### src/rtl/mem_arb_pkg.sv
// Shared types and defaults for the data memory arbiter.
// The optional MEM_ARB_PERF_EN build adds performance counters in data_mem_arbiter.
package mem_arb_pkg;

    typedef enum logic [1:0] {
        IDLE   = 2'd0,
        ACCESS = 2'd1,
        RESP   = 2'd2
    } arb_state_t;

    localparam logic OWNER_CPU = 1'b0;
    localparam logic OWNER_AUX = 1'b1;

    localparam int DEF_ADDR_WIDTH   = 12;
    localparam int DEF_DATA_WIDTH   = 32;
    localparam int DEF_MEM_LATENCY  = 1;
    localparam int DEF_STARVE_LIMIT = 4;

    localparam int STARVE_W = 4;
    localparam int LAT_W    = 3;

endpackage

### src/rtl/arb_starve_counter.sv
// Saturating count of cpu grants taken while aux was waiting.
module arb_starve_counter
    import mem_arb_pkg::*;
#(
    parameter int LIMIT = DEF_STARVE_LIMIT
) (
    input  logic clk,
    input  logic reset,
    input  logic inc,
    input  logic clr,
    output logic at_limit
);

    localparam logic [STARVE_W-1:0] LIMIT_V = STARVE_W'(LIMIT);

    logic [STARVE_W-1:0] count;

    always_ff @(posedge clk or negedge reset) begin
        if (!reset) begin
            count <= '0;
        end else if (clr) begin
            count <= '0;
        end else if (inc && (count != LIMIT_V)) begin
            count <= count + 1'b1;
        end
    end

    assign at_limit = (count == LIMIT_V);

endmodule

### src/rtl/data_mem_arbiter.sv
// Single-port data memory arbiter between the MEM stage (cpu) and an aux master.
// Define MEM_ARB_PERF_EN to add stall-cycle and aux-grant performance counters.
module data_mem_arbiter
    import mem_arb_pkg::*;
#(
    parameter int ADDR_WIDTH   = DEF_ADDR_WIDTH,
    parameter int DATA_WIDTH   = DEF_DATA_WIDTH,
    parameter int MEM_LATENCY  = DEF_MEM_LATENCY,
    parameter int STARVE_LIMIT = DEF_STARVE_LIMIT
) (
    input  logic                  clk,
    input  logic                  reset,
    input  logic                  cpu_req,
    input  logic                  cpu_we,
    input  logic [ADDR_WIDTH-1:0] cpu_addr,
    input  logic [DATA_WIDTH-1:0] cpu_wdata,
    output logic [DATA_WIDTH-1:0] cpu_rdata,
    output logic                  cpu_stall,
    input  logic                  aux_req,
    input  logic                  aux_we,
    input  logic [ADDR_WIDTH-1:0] aux_addr,
    input  logic [DATA_WIDTH-1:0] aux_wdata,
    output logic [DATA_WIDTH-1:0] aux_rdata,
    output logic                  aux_ack,
    output logic                  mem_we,
    output logic                  mem_re,
    output logic [ADDR_WIDTH-3:0] mem_addr,
    output logic [DATA_WIDTH-1:0] mem_wdata,
    input  logic [DATA_WIDTH-1:0] mem_rdata,
`ifdef MEM_ARB_PERF_EN
    output logic [31:0]           perf_cpu_stall_cycles,
    output logic [15:0]           perf_aux_grants,
`endif
    output logic                  busy
);

    // Requests are level-held until completion: cpu until cpu_stall drops,
    // aux until aux_ack pulses. A granted access always runs to completion.

    localparam logic [LAT_W-1:0] LAT_LAST = LAT_W'(MEM_LATENCY - 1);

    arb_state_t       state;
    logic             owner;
    logic             lat_we;
    logic [LAT_W-1:0] lat_cnt;

    logic                  grant_cpu;
    logic                  grant_aux;
    logic                  sel_we;
    logic [ADDR_WIDTH-1:0] sel_addr;
    logic [DATA_WIDTH-1:0] sel_wdata;
    logic                  starve_at_limit;
    logic                  unused_addr_bits;

    assign grant_aux = (state == IDLE) && aux_req && (!cpu_req || starve_at_limit);
    assign grant_cpu = (state == IDLE) && cpu_req && !grant_aux;

    assign sel_we    = grant_aux ? aux_we    : cpu_we;
    assign sel_addr  = grant_aux ? aux_addr  : cpu_addr;
    assign sel_wdata = grant_aux ? aux_wdata : cpu_wdata;

    assign unused_addr_bits = ^{cpu_addr[1:0], aux_addr[1:0]};

    arb_starve_counter #(
        .LIMIT (STARVE_LIMIT)
    ) u_starve (
        .clk      (clk),
        .reset    (reset),
        .inc      (grant_cpu && aux_req),
        .clr      (grant_aux || (grant_cpu && !aux_req)),
        .at_limit (starve_at_limit)
    );

    always_ff @(posedge clk or negedge reset) begin
        if (!reset) begin
            state     <= IDLE;
            owner     <= OWNER_CPU;
            lat_we    <= 1'b0;
            lat_cnt   <= '0;
            mem_we    <= 1'b0;
            mem_re    <= 1'b0;
            mem_addr  <= '0;
            mem_wdata <= '0;
            cpu_rdata <= '0;
            aux_rdata <= '0;
            aux_ack   <= 1'b0;
        end else begin
            case (state)
                IDLE: begin
                    aux_ack <= 1'b0;
                    if (grant_cpu || grant_aux) begin
                        owner     <= grant_aux ? OWNER_AUX : OWNER_CPU;
                        lat_we    <= sel_we;
                        lat_cnt   <= '0;
                        mem_addr  <= sel_addr[ADDR_WIDTH-1:2];
                        mem_wdata <= sel_wdata;
                        mem_we    <= sel_we;
                        mem_re    <= !sel_we;
                        state     <= ACCESS;
                    end
                end
                ACCESS: begin
                    if (lat_we) begin
                        mem_we  <= 1'b0;
                        aux_ack <= (owner == OWNER_AUX);
                        state   <= RESP;
                    end else if (lat_cnt == LAT_LAST) begin
                        mem_re <= 1'b0;
                        if (owner == OWNER_AUX) begin
                            aux_rdata <= mem_rdata;
                        end else begin
                            cpu_rdata <= mem_rdata;
                        end
                        aux_ack <= (owner == OWNER_AUX);
                        state   <= RESP;
                    end else begin
                        lat_cnt <= lat_cnt + 1'b1;
                    end
                end
                RESP: begin
                    aux_ack <= 1'b0;
                    state   <= IDLE;
                end
                default: begin
                    aux_ack <= 1'b0;
                    mem_we  <= 1'b0;
                    mem_re  <= 1'b0;
                    state   <= IDLE;
                end
            endcase
        end
    end

    // Gated by reset so every output reads 0 while reset is held.
    assign cpu_stall = reset && cpu_req && !((state == RESP) && (owner == OWNER_CPU));
    assign busy      = (state != IDLE);

`ifdef MEM_ARB_PERF_EN
    always_ff @(posedge clk or negedge reset) begin
        if (!reset) begin
            perf_cpu_stall_cycles <= '0;
            perf_aux_grants       <= '0;
        end else begin
            if (cpu_stall) begin
                perf_cpu_stall_cycles <= perf_cpu_stall_cycles + 32'd1;
            end
            if (grant_aux) begin
                perf_aux_grants <= perf_aux_grants + 16'd1;
            end
        end
    end
`endif

endmodule
### config.mk
export PLATFORM = asap7
export DESIGN_NAME = data_mem_arbiter
export DESIGN_NICKNAME = d
export VERILOG_FILES = /design/src/rtl/mem_arb_pkg.sv /design/src/rtl/arb_starve_counter.sv /design/src/rtl/data_mem_arbiter.sv
export SDC_FILE = /design/constraint.sdc
export NUM_CORES = 1
export LEC_CHECK = 0
export BUFFER_PORTS_ARGS = -buffer_cell BUFx4_ASAP7_75t_R
export CORE_MARGIN = 1.2
export CORE_UTILIZATION = 58
export CORNER = BC
export DETAILED_ROUTE_END_ITERATION = 10
export PLACE_DENSITY = 0.89
export RECOVER_POWER = 100
export SLEW_MARGIN = 15
export SYNTH_ARGS = -nofsm -noshare
export SYNTH_HDL_FRONTEND = slang
export SYNTH_SLANG_ARGS = --single-unit
### constraint.sdc
# times in ps, capacitances in fF
create_clock -name clk -period 564 [get_ports clk]
set_input_delay 0 -clock clk [delete_from_list [all_inputs] [get_ports clk]]
set_output_delay 0 -clock clk [all_outputs]
set_load 2 [all_outputs]
==> metrics.md, run 1 <==
| Metric | Value |
|---|---|
| Status | complete, but fails checks |
| Violated checks | max-capacitance violations, max-slew violations |
| Largest net degree at the start of global routing | 87 |
| Most frequent cell after synthesis | INVx1 |
| Clock Pin Slew Worst Setup and Hold Paths | 11 ps |
| Layout area overhead | 52.4% |
| Diodes inserted | 0 |
| Die X | 15.9 um |
| Fin nets | 1,504 |
| Required time at the worst-slack endpoint | 610 ps |
| PortBufs | 232 |
| Endpoints failing hold | 0 |
| 1st-iter DRT viols | 444 |
| Longest Clk Path Bufs | 2 |
| Crit end category | register |
| Distinct cells, synth | 33 |
| M4 wire length | 652 um |
| Critical setup path kind | register to register |
| Routability congestion estimate | 0.579 |
| Via count | 11,500 |
| Row cnt | 49 |
| First-pass GRT wire length | 5230 um |
| Core ar. | 178 um^2 |
| Max Fclk | 2480 MHz |
| Crit path max fanout | 81 |
| Cell taking the most area after synthesis | DFFASRHQNx1 |
| Max stage delay on crit path | 173 ps |
| Setup Skew | 3.55 ps |
| Worst hold slack | 0.950 ps |
| Netlist Area Pre-Place | 106 um^2 |
| CP Buf/Inv Count | 2 |
| Pwr/cell area | 16,000 nW/um^2 |
| Max-Cap Viols | 3 |
| Mapped Cells | 738 |
| #FFs+latches synth | 120 |
| Top cells by area, synth | DFFASRHQNx1 43%, AND5x2 9.9%, OR3x1 6.9% |
| Most frequent cells after synthesis | 121 x INVx1, 120 x DFFASRHQNx1, 83 x OR3x1 |
| Post-synth top flop | DFFASRHQNx1 |
| CTS Buf Count | 17 |
| Post-DRT Antenna Nets | 0 |
| Final setup margin | 160 ps |
| Pin slew with the least headroom to its limit | 460 ps |
| Syn_area_per_cell | 0.143 um^2 |
| Total grt overflow | 0 |
| RSZ-0062 raised after global routing | no |
| Delay-heaviest family, CP | simple AND/OR/NAND/NOR gates |
| Sequential area share after synthesis | 0.430 |
| Synth Warn # | 1 |
| Via density | 7.71 |
| Startpoint types | register |
| Die Footprint | 253 um^2 |
| Fillers | 461 |
| Worst path slowest cell | NAND2x1 |
| Vias in the first global route | 9,763 |
| Leakage power figure | 89.0 nW |
| Post-synthesis simple-gate area fraction | 0.368 |
| Pre-CTS setup slack | 295 ps |
| CP most frequent cell | BUFx2 |
| Layout cell share with drive strength beyond 1 | 0.546 |
| Avg WL per Cell | 2.88 um |
| Post-layout min period | 404 ps |
| Adder-Cell Fraction of Synth Area | 0 |
| Crit path cell chain | AND2x2 -> NAND2x1 -> OR3x1 -> BUFx2 -> AND5x1 -> BUFx2 |
| DRC violation count after routing | 0 |
| Number of clock sinks | 120 |
| Ports | 237 |
| Hold crit path type | input pin to register |
| Dpl hpwl | 1770 um |
| Largest family of logic cells by synthesized area | simple AND/OR/NAND/NOR gates |
| Clk Tree Root Cell | BUFx4 |
| Die height | 15.9 um |
| Overall Global Routing Usage | 0.166 |
| H-Tree Depth | 4 |
| Worst-Skew Late Latency | 62 ps |
| Data arrival time of the worst path | 450 ps |
| Drt total wl | 4290 um |
| Post-synthesis compound-gate area fraction | 0.0896 |
| Share of the synthesized area in the top cell type | 0.430 |
| Slew margin rel. | -0.439 |
| Xor/xnor share of the synthesized area | 0.00454 |
| VDD IR max | 6070 uV |
| Setup TNS Final | 0 ps |
| Drt pass-1 iters | 4 |
| CTS tree | built |
| Post-CTS Resized | 0 |
| Asr flop ratio synth | 1.00 |
| DR WL M3 | 2240 um |
| Setup violators final | 0 |
| Starting density of the core | 0.595 |
| Max Transition Viols Final | 274 |
| Crit share post-route | 0.716 |
| WL M2 | 1040 um |
-- state kept, by name, indices dropped and copies added (netlist names), 2 cells and up --
register        count
mem_wdata          32
cpu_rdata          32
lat_cnt             3
mem_addr           10
state               2
aux_rdata          32
u_starve.count      4
-- cells by family after synthesis --
kind of cell / after synthesis
DFF: 120
other: 1
xor gates and xnor gates: 3
and+or+nand+nor: 337
AOI/OAI and AO/OA: 87
buffers and inverters: 190
-- through the flow --
stage	power, mW	instances	utilization	cell area [um^2]
global placement	1.88	1122	0.742	132
detailed placement	1.90	1122	0.742	132
finish	2.58	1489	0.907	161
floorplan	1.55	857	-	111
CTS	2.39	1387	0.867	154
global route	2.62	1489	0.907	161
-- metal layers --
metal	part of all wire	track usage
M7	0	0
M6	0.00070	0
M5	0.085	0.0797
M4	0.15	0.0533
M3	0.52	0.366
M2	0.24	0.308
-- layout make-up --
| cell class | instances | area, um^2 | share of cell area |
|---|---|---|---|
| clock buffers | 21 | 4.18 | 0.0259 |
| clock inverters | 11 | 1.04 | 0.00642 |
| multi-input cells | 427 | 48.8 | 0.303 |
| well taps | 98 | 2.86 | 0.0177 |
| inverters | 123 | 5.42 | 0.0336 |
| tie cells | 120 | 5.25 | 0.0325 |
| flip-flops and latches | 120 | 45.5 | 0.282 |
| repair buffers | 569 | 48.3 | 0.299 |
-- layout by cell type (no fill, tap or decap), drive strengths merged, types with 2 or more instances in the layout --
master,netlist,routed
BUF,67,590
INV,123,134
DFFASRHQN,120,120
TIEHI,1,120
OR3,83,83
NAND2,68,68
OA21,64,64
OR5,44,44
OR4,40,40
OR2,39,39
AND5,39,39
AND3,10,10
AND2,8,8
AO21,5,5
AO32,5,5
OA222,4,4
NOR2,3,3
OAI21,3,3
XNOR2,3,3
OA211,2,2
AND4,2,2
AO22,2,2
-- path summary, 6_finish.rpt --
kind,from,end,slack (ps),cells after the start
max in group asynchronous,reset,cpu_rdata[23],431,5
max reg2reg,state[1],mem_addr[1],160,6
min,aux_wdata[17],mem_wdata[17],1,4
min reg2reg,aux_ack,aux_ack,44,1
max,state[1],mem_addr[1],160,6
min in group asynchronous,reset,aux_rdata[1],15,5
-- where the power goes --
group          total (mW)  switching, mW  internal [mW]
combinational        1.51          0.669          0.842
clock               0.383          0.163          0.220
sequential          0.691          0.120          0.571
total                2.58          0.952           1.63
-- repair_timing --
item | in CTS | in global routing
setup buffers | 0 | 0
endpoints found under the hold margin | 144 | 38
hold buffers | 233 | 102
-- tightest hold or removal path, delay by kind of cell --
family | cells | cell delay [ps]
simple gates | 2 | 46
buf+inv | 2 | 28
Power figures use the tool's default switching activity.
==> run 2: changes to the inputs <==
--- a/config.mk
+++ b/config.mk
@@ -7,10 +7,10 @@
 export LEC_CHECK = 0
 export BUFFER_PORTS_ARGS = -buffer_cell BUFx4_ASAP7_75t_R
 export CORE_MARGIN = 1.2
-export CORE_UTILIZATION = 58
+export CORE_UTILIZATION = 49
 export CORNER = BC
 export DETAILED_ROUTE_END_ITERATION = 10
-export PLACE_DENSITY = 0.89
+export PLACE_DENSITY = 0.8
 export RECOVER_POWER = 100
 export SLEW_MARGIN = 15
 export SYNTH_ARGS = -nofsm -noshare
==> constraint.sdc (replaced) <==
# times in ps, capacitances in fF
create_clock -name clk -period 350 [get_ports clk]
set_input_delay 0 -clock clk [delete_from_list [all_inputs] [get_ports clk]]
set_output_delay 0 -clock clk [all_outputs]
set_load 2 [all_outputs]
==> metrics.md, run 2 (synthesized netlist as in run 1, its figures left out) <==
| Metric | Value |
|---|---|
| Die X | 17.1 um |
| Post-layout min period | 305 ps |
| Avg WL per Cell | 2.26 um |
| Endpoints failing hold | 0 |
| First-pass GRT wire length | 4850 um |
| Diodes inserted | 0 |
| Top flop regs | aux_rdata (32), cpu_rdata (32), mem_wdata (32) |
| CTS Buf Count | 17 |
| Crit share post-route | 0.872 |
| Layout cell share with drive strength beyond 1 | 0.556 |
| Clk Tree Root Cell | BUFx4 |
| Via density | 6.92 |
| Final Cell Area | 164 um^2 |
| Drt total wl | 3450 um |
| Largest net degree at the start of global routing | 85 |
| Layout area overhead | 55.1% |
| Fin nets | 1,533 |
| Critical setup path kind | register to register |
| Row cnt | 53 |
| Dpl hpwl | 1870 um |
| Commonest non-fill, non-tap cell in the layout | BUFx2 |
| Routability congestion estimate | 0.544 |
| Vias in the first global route | 9,338 |
| Hold crit path type | input pin to register |
| Ports | 237 |
| Slew margin rel. | 0.0170 |
| Longest Clk Path Bufs | 2 |
| Drt pass-1 iters | 4 |
| Inst Count DP | 1,140 |
| Number of clock sinks | 120 |
| Post-route insts no fill | 1,526 |
| Clock Pin Slew Worst Setup and Hold Paths | 13 ps |
| Max Fclk | 3280 MHz |
| Leakage power figure | 90.7 nW |
| PortBufs | 232 |
| Startpoint types | register |
| Worst hold slack | 2.49 ps |
| Required time at the worst-slack endpoint | 398 ps |
| Worst-Skew Late Latency | 62 ps |
| Data arrival time of the worst path | 353 ps |
| Status | finished, final reports clean |
| Core ar. | 209 um^2 |
| DRC violation count after routing | 0 |
| Max-Cap Viols | 0 |
| H-Tree Depth | 4 |
| Setup Skew | 3.46 ps |
| Most frequent cells in the layout | 361 x BUFx2, 233 x BUFx4, 121 x INVx1, 120 x DFFASRHQNx1, 120 x TIEHIx1 |
| Final core utilization | 0.784 |
| Crit end category | register |
| Max Transition Viols Final | 0 |
| Starting density of the core | 0.506 |
| Setup TNS Final | 0 ps |
| RSZ-0062 raised after global routing | no |
| Setup violators final | 0 |
| CTS tree | built |
| Crit path max fanout | 25 |
| 1st-iter DRT viols | 259 |
| Placed Area | 133 um^2 |
| Via count | 10,600 |
| Overall Global Routing Usage | 0.131 |
| Post-DRT Antenna Nets | 0 |
| VDD IR max | 8350 uV |
| Die Footprint | 292 um^2 |
| Die height | 17.1 um |
| Total grt overflow | 0 |
| Pin slew with the least headroom to its limit | 315 ps |
| Pwr/cell area | 24,300 nW/um^2 |
-- run 2: critical path: stages, from the launching register on --
cell	delay, ps
DFFASRHQNx1	64
INVx2	11
OR5x1	87
BUFx2	63
NAND2x1	20
OA21x2	18
BUFx2	13
-- run 2: report_power, final --
part | total [mW] | switching [mW] | internal, mW
registers | 1.09 | 0.173 | 0.920
logic | 2.33 | 1.01 | 1.32
clock network | 0.569 | 0.266 | 0.303
total | 3.99 | 1.45 | 2.55
-- run 2: worst paths after layout --
check	slack [ps]	cells after the start	endpoint	startpoint
min in group asynchronous	40	7	aux_rdata[17]	reset
setup / recovery	45	6	cpu_rdata[18]	state[1]
max in group asynchronous	219	6	aux_rdata[12]	reset
setup reg to reg	45	6	cpu_rdata[18]	state[1]
hold reg to reg	40	1	aux_ack	aux_ack
hold / removal	2	4	mem_wdata[20]	aux_wdata[20]
-- run 2: final cells by class --
cell class	count	area, um^2
fillers	816	45.2
well taps	106	3.09
tie cells	120	5.25
repair buffers	598	50.6
multi-input cells	427	48.9
clock buffers	18	3.44
clock inverters	14	2.03
flip-flops and latches	120	45.5
inverters	123	5.44
-- run 2: metal layers --
metal / up-vias / routed length (um) / track usage
M1: 3794 / - / -
M2: 5547 / 983 / 0.273
M3: 1027 / 1800 / 0.275
M4: 193 / 466 / 0.0382
M5: 0 / 201 / 0.0540
M6: 0 / 0 / 0
M7: - / 0 / 0
-- run 2: what timing repair did --
item                      in CTS  in global routing
setup buffers                  0                  0
hold buffers                 235                119
hold endpoints to repair     194                 46
-- run 2: per-stage QoR --
step / total power, mW / setup WS [ps]
2_1_floorplan: 2.50 / 166
3_3_place_gp: 3.05 / 107
3_5_place_dp: 3.07 / 106
4_1_cts: 3.84 / 90.8
5_1_grt: 4.10 / 38.5
6_report: 3.99 / 45.0
==> run 3: changes to the inputs <==
--- a/config.mk
+++ b/config.mk
@@ -6,8 +6,10 @@
 export NUM_CORES = 1
 export LEC_CHECK = 0
 export BUFFER_PORTS_ARGS = -buffer_cell BUFx4_ASAP7_75t_R
+export CELL_PAD_IN_SITES_DETAIL_PLACEMENT = 1
+export CELL_PAD_IN_SITES_GLOBAL_PLACEMENT = 1
 export CORE_MARGIN = 1.2
-export CORE_UTILIZATION = 49
+export CORE_UTILIZATION = 38
 export CORNER = BC
 export DETAILED_ROUTE_END_ITERATION = 10
 export PLACE_DENSITY = 0.8
==> metrics.md, run 3 (synthesized netlist as in run 1, its figures left out) <==
| Metric | Value |
|---|---|
| Status | finished, final reports clean |
| Max Fclk | 3320 MHz |
| Max-Cap Viols | 0 |
| Crit path max fanout | 64 |
| Crit end category | register |
| Layout cell share with drive strength beyond 1 | 0.561 |
| Layout area overhead | 56.1% |
| Worst-Skew Late Latency | 64 ps |
| Pin slew with the least headroom to its limit | 266 ps |
| Fin nets | 1,545 |
| PortBufs | 232 |
| VDD IR max | 11,700 uV |
| Via count | 10,700 |
| Overall Global Routing Usage | 0.119 |
| Row cnt | 61 |
| Post-DRT Antenna Nets | 0 |
| Leakage power figure | 91.8 nW |
| Setup TNS Final | 0 ps |
| Post-layout min period | 302 ps |
| Core ar. | 274 um^2 |
| Drt total wl | 3970 um |
| Slew margin rel. | 0.170 |
| Longest Clk Path Bufs | 2 |
| Routability congestion estimate | 0.532 |
| CTS Buf Count | 17 |
| Clock Pin Slew Worst Setup and Hold Paths | 12 ps |
| Hold crit path type | input pin to register |
| Top flop regs | aux_rdata (32), cpu_rdata (32), mem_wdata (32) |
| First-pass GRT wire length | 5480 um |
| Most frequent cells in the layout | 370 x BUFx2, 233 x BUFx4, 121 x INVx1, 120 x DFFASRHQNx1, 120 x TIEHIx1 |
| Pre-CTS setup slack | 107 ps |
| Final setup margin | 48.3 ps |
| Die X | 19.1 um |
| Diodes inserted | 0 |
| Setup Skew | 5.32 ps |
| Vias in the first global route | 9,712 |
| Die Footprint | 365 um^2 |
| Die height | 19.1 um |
| Avg WL per Cell | 2.56 um |
| Data arrival time of the worst path | 349 ps |
| CTS tree | built |
| 1st-iter DRT viols | 196 |
| Starting density of the core | 0.387 |
| Total grt overflow | 0 |
| Setup violators final | 0 |
| Ports | 237 |
| Number of clock sinks | 120 |
| Commonest non-fill, non-tap cell in the layout | BUFx2 |
| Drt pass-1 iters | 4 |
| RSZ-0062 raised after global routing | no |
| Dpl hpwl | 2060 um |
| Pwr/cell area | 24,600 nW/um^2 |
| Clk Tree Root Cell | BUFx4 |
| DRC violation count after routing | 0 |
| H-Tree Depth | 4 |
| Max Transition Viols Final | 0 |
| Required time at the worst-slack endpoint | 397 ps |
| Fillers | 2,075 |
| Setup bufs post-CTS | 0 |
| Startpoint types | register |
| Largest net degree at the start of global routing | 79 |
| Crit share post-route | 0.862 |
| Critical setup path kind | register to register |
| Endpoints failing hold | 0 |
| Via density | 6.86 |
[run 3: cell count changes in the layout (fill, tap and decap cells not counted), sizes merged]
cell     before  now
BUF         616  628
CKINVDC       3    1
INV         134  136
[run 3: layout make-up]
type	count	area, um^2	share of cell area
tap	122	3.56	0.0215
timing repair buffer	610	51.4	0.311
clock inverter	14	1.59	0.00962
multi-input combinational	427	48.9	0.296
inverter	123	5.44	0.0329
tie	120	5.25	0.0318
sequential	120	45.5	0.275
clock buffer	18	3.60	0.0218
[run 3: report_power, final]
| part | internal, mW | switching (mW) |
|---|---|---|
| sequential | 0.919 | 0.180 |
| combinational | 1.34 | 1.03 |
| clock | 0.318 | 0.268 |
[run 3: worst max-delay path, cell delays in order, from the launching register on]
cell and delay, ps:
DFFASRHQNx1 65, INVx2 11, OR5x2 37, BUFx2 77
NAND2x1 34, OA21x2 20, BUFx2 14
[run 3: metrics by stage]
step,cell area (um^2),power (mW),std cells,hold slack (ps),util
after detailed placement,134,3.08,1159,22.5,0.489
after global placement,134,3.07,1159,22.5,0.489
after global routing,165,4.17,1554,1.77,0.603
after floorplan,111,2.50,857,-16.9,-
after CTS,157,3.88,1431,-23.9,0.572
final,165,4.06,1554,5.23,0.603
[run 3: repair_timing]
item,CTS,global route
endpoints found under the hold margin,230,53
resized for setup,0,0
hold buffers,240,123
[run 3: metal layers]
metal	global-route usage	vias up	part of all wire	wire [um]
M7	0	-	0	0
M6	0	0	0	0
M5	0.0515	0	0.054	213
M4	0.0382	177	0.091	361
M3	0.259	812	0.55	2170
M2	0.232	5852	0.31	1230
M1	-	3818	-	-
[run 3: worst paths after layout]
kind	startpoint	to	cells past startpoint	slack [ps]
worst max-delay path	state[1]	cpu_rdata[12]	6	48
worst min-delay path	aux_addr[2]	mem_addr[0]	4	5
worst max register to register	state[1]	cpu_rdata[12]	6	48
worst min register to register	aux_ack	aux_ack	1	40
max in group asynchronous	reset	mem_wdata[23]	5	239
min in group asynchronous	reset	cpu_rdata[25]	5	25
